==> src/rtl/ulpi_pkg.sv <==
// Shared definitions for the PHY-side ULPI responder: TXCMD opcodes,
// register map and reset values, RxEvent encodings and the FSM state type.
package ulpi_pkg;

  // TXCMD opcode field, bits [7:6] of the command byte
  localparam logic [1:0] TXCMD_SPECIAL  = 2'b00;
  localparam logic [1:0] TXCMD_TRANSMIT = 2'b01;
  localparam logic [1:0] TXCMD_REGWR    = 2'b10;
  localparam logic [1:0] TXCMD_REGRD    = 2'b11;

  // Register base addresses; base+1 is the set alias, base+2 the clear alias
  localparam logic [5:0] ADDR_VID_LO    = 6'h00;
  localparam logic [5:0] ADDR_VID_HI    = 6'h01;
  localparam logic [5:0] ADDR_PID_LO    = 6'h02;
  localparam logic [5:0] ADDR_PID_HI    = 6'h03;
  localparam logic [5:0] ADDR_FUNC_CTRL = 6'h04;
  localparam logic [5:0] ADDR_INTF_CTRL = 6'h07;
  localparam logic [5:0] ADDR_OTG_CTRL  = 6'h0A;
  localparam logic [5:0] ADDR_SCRATCH   = 6'h16;

  localparam logic [7:0] RST_FUNC_CTRL  = 8'h41;
  localparam logic [7:0] RST_INTF_CTRL  = 8'h00;
  localparam logic [7:0] RST_OTG_CTRL   = 8'h06;
  localparam logic [7:0] RST_SCRATCH    = 8'h00;

  localparam int FUNC_CTRL_RESET_BIT = 5;

  // RxEvent field, bits [5:4] of an RXCMD
  localparam logic [1:0] RXEV_IDLE   = 2'b00;
  localparam logic [1:0] RXEV_ACTIVE = 2'b01;
  localparam logic [1:0] RXEV_ERROR  = 2'b11;

  // 8-bit state encoding to line up with the link controller
  typedef enum logic [7:0] {
    ST_PHY_RST   = 8'h00,
    ST_RST_TA    = 8'h01,
    ST_IDLE      = 8'h02,
    ST_WR_CMD    = 8'h10,
    ST_WR_DATA   = 8'h11,
    ST_WR_STP    = 8'h12,
    ST_RD_CMD    = 8'h20,
    ST_RD_TA     = 8'h21,
    ST_RD_DATA   = 8'h22,
    ST_RD_END    = 8'h23,
    ST_TX_PID    = 8'h30,
    ST_TX_BODY   = 8'h31,
    ST_RX_TA     = 8'h40,
    ST_RX_CMD    = 8'h41,
    ST_RX_BYTE   = 8'h42,
    ST_RX_ERRCMD = 8'h43,
    ST_RX_EOP    = 8'h44,
    ST_RX_END    = 8'h45,
    ST_CMD_TA    = 8'h50,
    ST_CMD_OUT   = 8'h51,
    ST_CMD_END   = 8'h52
  } phy_state_e;

  function automatic logic [7:0] make_rxcmd(input logic [1:0] ls,
                                            input logic [1:0] vbus,
                                            input logic [1:0] ev);
    return {2'b00, ev, vbus, ls};
  endfunction

  // True when a falls on base or its set/clear aliases
  function automatic logic reg_hit(input logic [5:0] a, input logic [5:0] base);
    return (a == base) || (a == base + 6'd1) || (a == base + 6'd2);
  endfunction

  // Apply a write/set/clear access at address a to the register at base
  function automatic logic [7:0] reg_update(input logic [7:0] cur,
                                            input logic [5:0] base,
                                            input logic [5:0] a,
                                            input logic [7:0] d);
    if (a == base)             return d;
    else if (a == base + 6'd1) return cur | d;
    else if (a == base + 6'd2) return cur & ~d;
    return cur;
  endfunction

endpackage

==> src/rtl/ulpi_phy_regs.sv <==
// Minimal ULPI register file: ID bytes, FUNC_CTRL/INTF_CTRL/OTG_CTRL/SCRATCH
// with write/set/clear aliases. A FUNC_CTRL access that would set the Reset
// bit is flagged on func_reset and the bit is never stored.
module ulpi_phy_regs
  import ulpi_pkg::*;
#(
  parameter logic [15:0] VID = 16'h0424,
  parameter logic [15:0] PID = 16'h0009
) (
  input  logic       CLK_60M,
  input  logic       NRST_A_USB,
  input  logic       wr_en,
  input  logic [5:0] addr,
  input  logic [7:0] wr_data,
  output logic [7:0] rd_data,
  output logic [7:0] func_ctrl,
  output logic       func_reset
);

  logic [7:0] func_q, func_d, intf_q, intf_d, otg_q, otg_d, scratch_q, scratch_d;
  logic [7:0] func_upd;

  // Next register values for a committed access
  always_comb begin
    func_upd   = reg_update(func_q, ADDR_FUNC_CTRL, addr, wr_data);
    func_reset = wr_en && func_upd[FUNC_CTRL_RESET_BIT];
    func_d     = func_q;
    intf_d     = intf_q;
    otg_d      = otg_q;
    scratch_d  = scratch_q;
    if (wr_en) begin
      func_d                      = func_upd;
      func_d[FUNC_CTRL_RESET_BIT] = 1'b0;
      intf_d                      = reg_update(intf_q, ADDR_INTF_CTRL, addr, wr_data);
      otg_d                       = reg_update(otg_q, ADDR_OTG_CTRL, addr, wr_data);
      scratch_d                   = reg_update(scratch_q, ADDR_SCRATCH, addr, wr_data);
    end
  end

  // Register storage
  always_ff @(posedge CLK_60M or negedge NRST_A_USB) begin
    if (!NRST_A_USB) begin
      func_q    <= RST_FUNC_CTRL;
      intf_q    <= RST_INTF_CTRL;
      otg_q     <= RST_OTG_CTRL;
      scratch_q <= RST_SCRATCH;
    end else begin
      func_q    <= func_d;
      intf_q    <= intf_d;
      otg_q     <= otg_d;
      scratch_q <= scratch_d;
    end
  end

  // Read mux; set/clear aliases read back the underlying register
  always_comb begin
    rd_data = 8'h00;
    if (addr == ADDR_VID_LO)                 rd_data = VID[7:0];
    else if (addr == ADDR_VID_HI)            rd_data = VID[15:8];
    else if (addr == ADDR_PID_LO)            rd_data = PID[7:0];
    else if (addr == ADDR_PID_HI)            rd_data = PID[15:8];
    else if (reg_hit(addr, ADDR_FUNC_CTRL))  rd_data = func_q;
    else if (reg_hit(addr, ADDR_INTF_CTRL))  rd_data = intf_q;
    else if (reg_hit(addr, ADDR_OTG_CTRL))   rd_data = otg_q;
    else if (reg_hit(addr, ADDR_SCRATCH))    rd_data = scratch_q;
  end

  assign func_ctrl = func_q;

endmodule

==> config.mk <==
export PLATFORM = ihp-sg13g2
export DESIGN_NAME = ulpi_phy_regs
export DESIGN_NICKNAME = d
export VERILOG_FILES = /design/src/rtl/ulpi_pkg.sv /design/src/rtl/ulpi_phy_regs.sv
export SDC_FILE = /design/constraint.sdc
export NUM_CORES = 1
export LEC_CHECK = 0
export BUFFER_PORTS_ARGS = -buffer_cell sg13g2_buf_2
export CAP_MARGIN = 0
export CORE_MARGIN = 20
export CORE_UTILIZATION = 55
export CTS_CLUSTER_DIAMETER = 200
export DETAILED_ROUTE_END_ITERATION = 8
export PLACE_DENSITY = 0.81
export SYNTH_ARGS = -nofsm -noshare
export SYNTH_HDL_FRONTEND = slang
export SYNTH_SLANG_ARGS = --single-unit
==> constraint.sdc <==
create_clock -name CLK_60M -period 1.6 [get_ports CLK_60M]
set_input_delay 0.08 -clock CLK_60M [delete_from_list [all_inputs] [get_ports CLK_60M]]
set_output_delay 0.08 -clock CLK_60M [all_outputs]
set_load 0.03 [all_outputs]
# Yosys cells after proc, flatten, opt, wreduce, memory -nomap -nowiden
# Index checks and enable logic that the tools add are counted.
dict set report totals {
  register_bits 31
  inputBits 17
  out_inout_bits 17
  elab_cells 78
}
dict set report classes {
  n_eq_ne 15
  muxes 36
  bitwise_logic 9
  n_reduce_logical 14
}
# cell n
set ops {}
lappend ops {{2-to-1 mux 8 bit} 20}
lappend ops {{bitwise AND 8 bit} 4}
lappend ops {{OR 8 bit} 4}
lappend ops {{== test 6 x 4 -> 1 bit, second input constant} 5}
lappend ops {{== test 6 x 3 -> 1 bit, second input constant} 4}
lappend ops {{== test 6 x 5 -> 1 bit, second input constant} 3}
lappend ops {{2-to-1 mux 1 bit} 15}
lappend ops {{== test 6 x 2 -> 1 bit, second input constant} 2}
lappend ops {{logical OR 1 bit} 8}
lappend ops {{inverter 8 bit} 1}
lappend ops {{AND reduction 2 bit} 4}
lappend ops {{== test 6 x 1 -> 1 bit, second input constant} 1}
lappend ops {{logical NOT 6 bit} 1}
lappend ops {{2-to-1 mux 6 bit} 1}
lappend ops {{logical AND 1 bit} 1}

# Depth between registers and ports, before layout
# Gate-level depths: netlist of run 1.
dict set report depth {
  depth_word 11
  mapped_depth 8
  depth_no_buf 5
}

# Worst setup path before layout of run 1
# OpenSTA, ideal clock, no wires.
dict set report synth_path {
  path_type {input -> register}
  from {in addr[0]}
  to {reg intf_q[0]}
  setup_time_ns 0.127
  t_arrival_ns 0.791
  t_required_ns 1.473
  path_slack_ns 0.682
  stages 8
  path_buffers 3
  path_cell_list {buf_8 -> and2_1 -> a22oi_1 -> nand3b_1 -> buf_4 -> a21o_1 -> buf_4 -> o21ai_1}
}
dict set report synth_via {
  elab_chain_len 6
  word_cells_on_any_way 10
  cone_classes {eq/ne (3); mux (6); reduce/logical (1)}
}
# item line
set synth_lines {}
lappend synth_lines {{start, declared} ulpi_phy_regs.sv:13} ;# input logic [5:0] addr,
lappend synth_lines {{== test 6 x 4 -> 1 bit} ulpi_pkg.sv:76} ;# else if (a == base + 6'd2) return cur & ~d;
lappend synth_lines {{2-to-1 mux 1 bit} ulpi_pkg.sv:76}
lappend synth_lines {{2-to-1 mux 1 bit} ulpi_pkg.sv:75} ;# else if (a == base + 6'd1) return cur | d;
lappend synth_lines {{2-to-1 mux 1 bit} ulpi_pkg.sv:74} ;# if (a == base) return d;
lappend synth_lines {{2-to-1 mux 1 bit} ulpi_phy_regs.sv:31} ;# if (wr_en) begin
lappend synth_lines {{AND reduction 2 bit (no source line)} --}
lappend synth_lines {{end signal, assigned} ulpi_phy_regs.sv:49} ;# intf_q <= intf_d;
lappend synth_lines {{end, declared} ulpi_phy_regs.sv:20} ;# logic [7:0] func_q, func_d, intf_q, intf_d, otg_q, otg_d, scratch_q, scratch_d;
# Several ways; a longest one is shown, not always the timed one. The select of a mux whose other input is x is not followed.
# A chain may end at the register's enable or synchronous reset.

# Worst setup path in the final report of run 1
dict set report layout_path {
  from {in addr[0]}
  to {out rd_data[3]}
}
dict set report layout_via {
  elab_chain_len 11
  word_cells_on_any_way 32
  cone_classes {eq/ne (15); mux (8); reduce/logical (9)}
}
# item line
set layout_lines {}
lappend layout_lines {{== test 6 x 5 -> 1 bit} ulpi_pkg.sv:66} ;# return (a == base) || (a == base + 6'd1) || (a == base + 6'd2);
lappend layout_lines {{logical OR 1 bit (2 in series)} ulpi_pkg.sv:66}
lappend layout_lines {{2-to-1 mux 8 bit} ulpi_phy_regs.sv:65} ;# else if (reg_hit(addr, ADDR_SCRATCH)) rd_data = scratch_q;
lappend layout_lines {{2-to-1 mux 8 bit} ulpi_phy_regs.sv:64} ;# else if (reg_hit(addr, ADDR_OTG_CTRL)) rd_data = otg_q;
lappend layout_lines {{2-to-1 mux 8 bit} ulpi_phy_regs.sv:63} ;# else if (reg_hit(addr, ADDR_INTF_CTRL)) rd_data = intf_q;
lappend layout_lines {{2-to-1 mux 8 bit} ulpi_phy_regs.sv:62} ;# else if (reg_hit(addr, ADDR_FUNC_CTRL)) rd_data = func_q;
lappend layout_lines {{2-to-1 mux 8 bit} ulpi_phy_regs.sv:61} ;# else if (addr == ADDR_PID_HI) rd_data = PID[15:8];
lappend layout_lines {{2-to-1 mux 8 bit} ulpi_phy_regs.sv:60} ;# else if (addr == ADDR_PID_LO) rd_data = PID[7:0];
lappend layout_lines {{2-to-1 mux 8 bit} ulpi_phy_regs.sv:59} ;# else if (addr == ADDR_VID_HI) rd_data = VID[15:8];
lappend layout_lines {{2-to-1 mux 8 bit (*)} ulpi_phy_regs.sv:58} ;# if (addr == ADDR_VID_LO) rd_data = VID[7:0];
lappend layout_lines {{end, declared} ulpi_phy_regs.sv:15} ;# output logic [7:0] rd_data,
# Every way passes the cells marked *; elsewhere a longest branch is shown, timed or not.

==> results of run 1 <==
metal layers:
| layer | track usage (%) | vias to the layer above |
|---|---|---|
| Metal4 | 0.614 | 0 |
| Metal1 | - | 927 |
| Metal2 | 19.4 | 839 |
| Metal3 | 12.2 | 105 |
| Metal5 | 0 | - |
synth_stat cells:
cell      count  area share (%)
and3_1        1            0.38
buf_1         8             1.7
nand2_1      29             6.3
nor2_1       18             3.9
and2_1        2            0.55
nand2b_1      3            0.82
buf_4         3             1.3
a221oi_1      5             2.2
nor4_1        1            0.33
buf_2         3            0.82
nor2b_1      11             3.0
a21oi_1       3            0.82
o21ai_1      28             7.6
a22oi_1      25             8.2
mux2_1        1            0.55
nor4_2        1            0.65
nand3_1      17             4.6
nand4_1       9             2.9
or2_1         2            0.55
dfrbpq_1     31              46
nand3b_1      3             1.1
buf_8         1            0.71
inv_1        16             2.6
tielo         1            0.22
inv_2         1            0.22
nor2b_2       1            0.38
nor3_1        3            0.82
a21o_1        1            0.38
nor3_2        1            0.49
worst reg2reg max path, stage delays in order (launching register included):
cell	delay, ns
dfrbpq_1	0.21
nor2b_1	0.11
a22oi_1	0.06
o21ai_1	0.07
worst paths after layout:
kind,start,cells after the start,to
max,addr[0],9,rd_data[3]
min,wr_data[2],2,otg_q[2]$_DFFE_PN1P_
max reg2reg,intf_q[2]$_DFFE_PN0P_,3,intf_q[2]$_DFFE_PN0P_
min reg2reg,otg_q[0]$_DFFE_PN0P_,2,otg_q[0]$_DFFE_PN0P_
max in group asynchronous,NRST_A_USB,2,otg_q[3]$_DFFE_PN0P_
min in group asynchronous,NRST_A_USB,1,func_ctrl[1]$_DFFE_PN0P_
power by group:
part / internal, mW / switching [mW]
Sequential: 1.09 / 0.0310
Combinational: 0.0826 / 0.154
Clock: 0.207 / 0.183
cell families after synthesis:
group | after synthesis
AOI/OAI and AO/OA | 62
other | 1
muxes | 1
and+or+nand+nor | 102
buffers and inverters | 32
DFF | 31
metrics by stage:
stage	setup WS [ns]	utilization [%]	cells	power, mW	cell area [um^2]
after detailed placement	0.357	64.9	264	1.37	3600
after global placement	0.401	64.9	264	1.36	3600
final	0.318	67.3	274	1.75	3740
after CTS	0.361	67.3	274	1.75	3740
after global routing	0.271	67.3	274	1.82	3740
after floorplan	0.682	-	229	1.27	3330
cell type report:
cell class,instances,share of cell area (%)
multi-input combinational,165,41.6
sequential,31,40.7
timing repair buffer,50,11.4
clock buffer,9,3.50
inverter,17,2.53
tie,1,0.194
clock inverter,1,0.146
registers in the layout, indices dropped and copies added (netlist names):
name,cells
intf_q,8
otg_q,8
scratch_q,8
func_ctrl,7
==> reports/metrics.cfg, run 1 <==
[run_status]
status = complete, no violations

[yosys]
ys_ff_latch = 31
avgSynthCellArea_um2 = 14.5
syn-cell-area_um2 = 3330
synth-simple-area-share_pct = 27.0
synth_xor_area_share_pct = 0
synth_comb_area_leader = simple AND/OR/NAND/NOR gates
syn_inst = 229
synth_compound_area_share_pct = 19.2
ys_seq_area_share_pct = 45.7
yosys_warnings = 1
synth_nets = 246
ys_types = 29
synthMuxAreaShare_pct = 0.546

[cells_and_area]
syn_to_final_growth_pct = 12.3
drive_gt1_share_pct = 17.5
diodes = 0
layout.nets = 292
regArea_um2 = 1520
layout_commonest_cell = buf_2
fill_cells = 295
final_cell_mix = buf_2, dfrbpq_1, nand2_1
multi_input_area_um2 = 1550

[timing]
max_slew_margin_pct = 82.8
worst_pin_slew_ns = 0.430
fin_crit_ns = 1.28
finalSetupViolCount = 0
hold_ws_ns = 0.0498
maxSlewViolCount = 0
fin_setup_tns_ns = 0
max_freq_ghz = 0.780
period_share_pct = 80.1
finalHoldViolCount = 0
rsz0062_at_grt = false
drv_fanout = 0
finalClockSkew_ns = 0

[floorplanning]
fp.dieArea_um2 = 13900
ios = 34
nWellTaps = 0
die_h_um = 118
start_util_pct = 59.9
dieWidth_um = 118
rows = 19
core_um2 = 5550

[job]
maxCapViolCount = 0

[routing]
dr_wl_metal4_um = 616
wl_per_cell_um = 27.6
wl_metal2_um = 3600
wl_metal3_um = 3350
vias = 1871
drtAntennaViolNets = 0
route.top_layer_used = Metal4
detail_route.vias_per_cell = 6.83
drc = 0
routed_wl_um = 7570
first_iter_violations = 162
dr.pass1.iters = 4

[min_path]
hp-class = primary input to flip-flop

[critical_path]
slowest_delay_ns = 0.21
r2r_slack_ns = 1.00
end_kind = output pin
cp_top_family = buffers and inverters
crit_chain = buf_2, buf_1, and2_1, a22oi_1, nor2_1, buf_1, a221oi_1, nand2_1, buf_2
cp.arrival_ns = 1.20
worst_setup_path_start_kind = primary input
worstPathMaxFanout = 7
cp_data_required_time_ns = 1.52
crit_type = primary input to output pin
path_buf_inv = 4
slowest_stage = buf_1

[clocking]
clk_path_buf_depth = 2
cts.sinks = 31
postCtsHoldBufs = 0
clockRootBuffer = buf_4
cts_htree_levels = 3
cts_setup_buffers = 0
clk_pin_slew_worst_paths_ns = 0.04
clkLatencyLatePin_ns = 0.22
ctsResizeCount = 0
cts_inserted_buffers = 9
cts_tree = done

[global_route]
antenna_found_initial = 0
grt_pass1_wl_um = 11700
gr-usage-all-layers_pct = 7.82
grt_max_degree = 9
grt_overflow = 0
grt_pass1_vias = 1772

[power_and_ir_drop]
peakVddDrop_mv = 7.06
p_leak_nw = 130
powerDensity_nw_per_um2 = 468

[placement]
port_buffers = 32
dpl.hpwl_um = 5510
globalplace.congestion = 0.488

(Power assumes the default switching activity.)
==> inputs of run 2 (changes only) <==
==> constraint.sdc (replaced) <==
create_clock -name CLK_60M -period 1.3 [get_ports CLK_60M]
set_input_delay 0.065 -clock CLK_60M [delete_from_list [all_inputs] [get_ports CLK_60M]]
set_output_delay 0.065 -clock CLK_60M [all_outputs]
set_load 0.03 [all_outputs]
==> reports/metrics.cfg, run 2 (synthesized netlist as in run 1, its figures left out) <==
[clocking]
cts_tree = done
ctsResizeCount = 0
cts_htree_levels = 3
clkLatencyLatePin_ns = 0.22
cts_setup_buffers = 0
clk_path_buf_depth = 2
clockRootBuffer = buf_4
cts.sinks = 31
clk_pin_slew_worst_paths_ns = 0.04
postCtsHoldBufs = 0
cts_inserted_buffers = 9

[routing]
first_iter_violations = 118
dr_wl_metal4_um = 369
wl_metal2_um = 3910
routed_wl_um = 7460
drtAntennaViolNets = 0
dr.pass1.iters = 4
detail_route.vias_per_cell = 6.69
vias = 1913
wl_metal3_um = 3140
drc = 0
wl_per_cell_um = 26.1

[timing]
setup_ws_ns = 0.187
maxSlewViolCount = 0
finalSetupViolCount = 0
drv_fanout = 0
max_freq_ghz = 0.899
fin_crit_ns = 1.11
rsz0062_at_grt = false
worst_pin_slew_ns = 0.251
finalHoldViolCount = 0
finalClockSkew_ns = 0
fin_setup_tns_ns = 0
period_share_pct = 85.6
hold_ws_ns = 0.0310
max_slew_margin_pct = 90.0

[floorplanning]
start_util_pct = 59.9
die_h_um = 118
nWellTaps = 0
fp.dieArea_um2 = 13900
dieWidth_um = 118
rows = 19
core_um2 = 5550
ios = 34

[placement]
postPlaceCellArea_um2 = 3690
dp_cells = 276
dpl.hpwl_um = 5680
port_buffers = 32
globalplace.congestion = 0.488
pre_cts_slack_ns = 0.196

[power_and_ir_drop]
powerDensity_nw_per_um2 = 565
netSwitchingFraction_pct = 21.2
seq_power_share_pct = 64.0
p_leak_nw = 126
peakVddDrop_mv = 4.94
p_int_mw = 1.70
power_switching_mw = 0.458
comb_power_share_pct = 13.6
clockPowerShare_pct = 22.5
totalPowerFinal_mw = 2.16

[cells_and_area]
final_cells = 286
design_area_um2 = 3830
largestRegisters = intf_q: 8 flops, otg_q: 8 flops, scratch_q: 8 flops
syn_to_final_growth_pct = 15.1
diodes = 0
drive_gt1_share_pct = 16.4
final_cell_mix = buf_2, dfrbpq_1, nand2_1
layout_commonest_cell = buf_2
fin_util_pct = 68.9
layout.nets = 304

[critical_path]
worstPathMaxFanout = 7
slowest_stage = nand2b_1
r2r_start = intf_q[3]$_DFFE_PN0P_
end_kind = output pin
path_buf_inv = 2
worst_setup_path_start_kind = primary input
crit_chain = buf_2, nor2_1, nand3_1, nand2b_1, nor2_1, buf_2
r2r_slack_ns = 0.73
slowest_delay_ns = 0.26
cp_num_cells = 6
crit_type = primary input to output pin
cp.arrival_ns = 1.05
reg2reg_depth = 3
rr_endpoint = intf_q[3]$_DFFE_PN0P_
cp_top_family = simple AND/OR/NAND/NOR gates
cp_data_required_time_ns = 1.24

[run_status]
status = complete, no violations

[min_path]
hold_path_depth = 3
hold_start = wr_data[5]
hp-class = primary input to flip-flop
holdPathEnd = otg_q[5]$_DFFE_PN0P_

[global_route]
grt_pass1_wl_um = 11900
antenna_found_initial = 0
grt_overflow = 0
grt_pass1_vias = 1859
gr-usage-all-layers_pct = 7.77
grt_max_degree = 9

[job]
maxCapViolCount = 0

==> run 2: changes by cell type in the layout (fill, tap and decap cells not counted), sizes merged <==
| cell | before | now |
|---|---|---|
| buf | 59 | 71 |
==> run 2: routing by layer <==
metal   vias up  track usage, %  part of all wire (%)
Metal5        -               0                  0.55
Metal4        6               0                   4.9
Metal3       87            11.5                    42
Metal2      874            20.8                    52
Metal1      946               -                     -
==> run 2: how the worst max path moves through the flow <==
| stage | start | to |
|---|---|---|
| after floorplan | addr[0] | intf_q[0]$_DFFE_PN0P_ |
| after global placement | addr[4] | func_reset |
| after detailed placement | addr[2] | rd_data[0] |
| after CTS | addr[2] | rd_data[4] |
| after global routing | addr[2] | rd_data[0] |
| final | addr[4] | func_reset |
==> run 2: cell type report <==
cell class | count | area, um^2
repair buffers | 62 | 517
clock inverters | 1 | 5.44
tie cells | 1 | 7.26
inverters | 17 | 94.3
fillers | 292 | 1720
flip-flops and latches | 31 | 1520
clock buffers | 9 | 131
multi-input cells | 165 | 1550
==> run 2: worst min-delay path: cells and delay by family <==
kind                   cells  cell delay [ns]
AND/OR/NAND/NOR            2             0.08
buffers and inverters      1             0.08
==> run 2: power groups by stage <==
stage	Sequential, mW	Combinational (mW)	Clock [mW]
global route	1.39	0.324	0.528
global placement	1.39	0.288	0
finish	1.38	0.293	0.485
CTS	1.38	0.295	0.491
floorplan	1.41	0.151	0
detailed placement	1.39	0.294	0
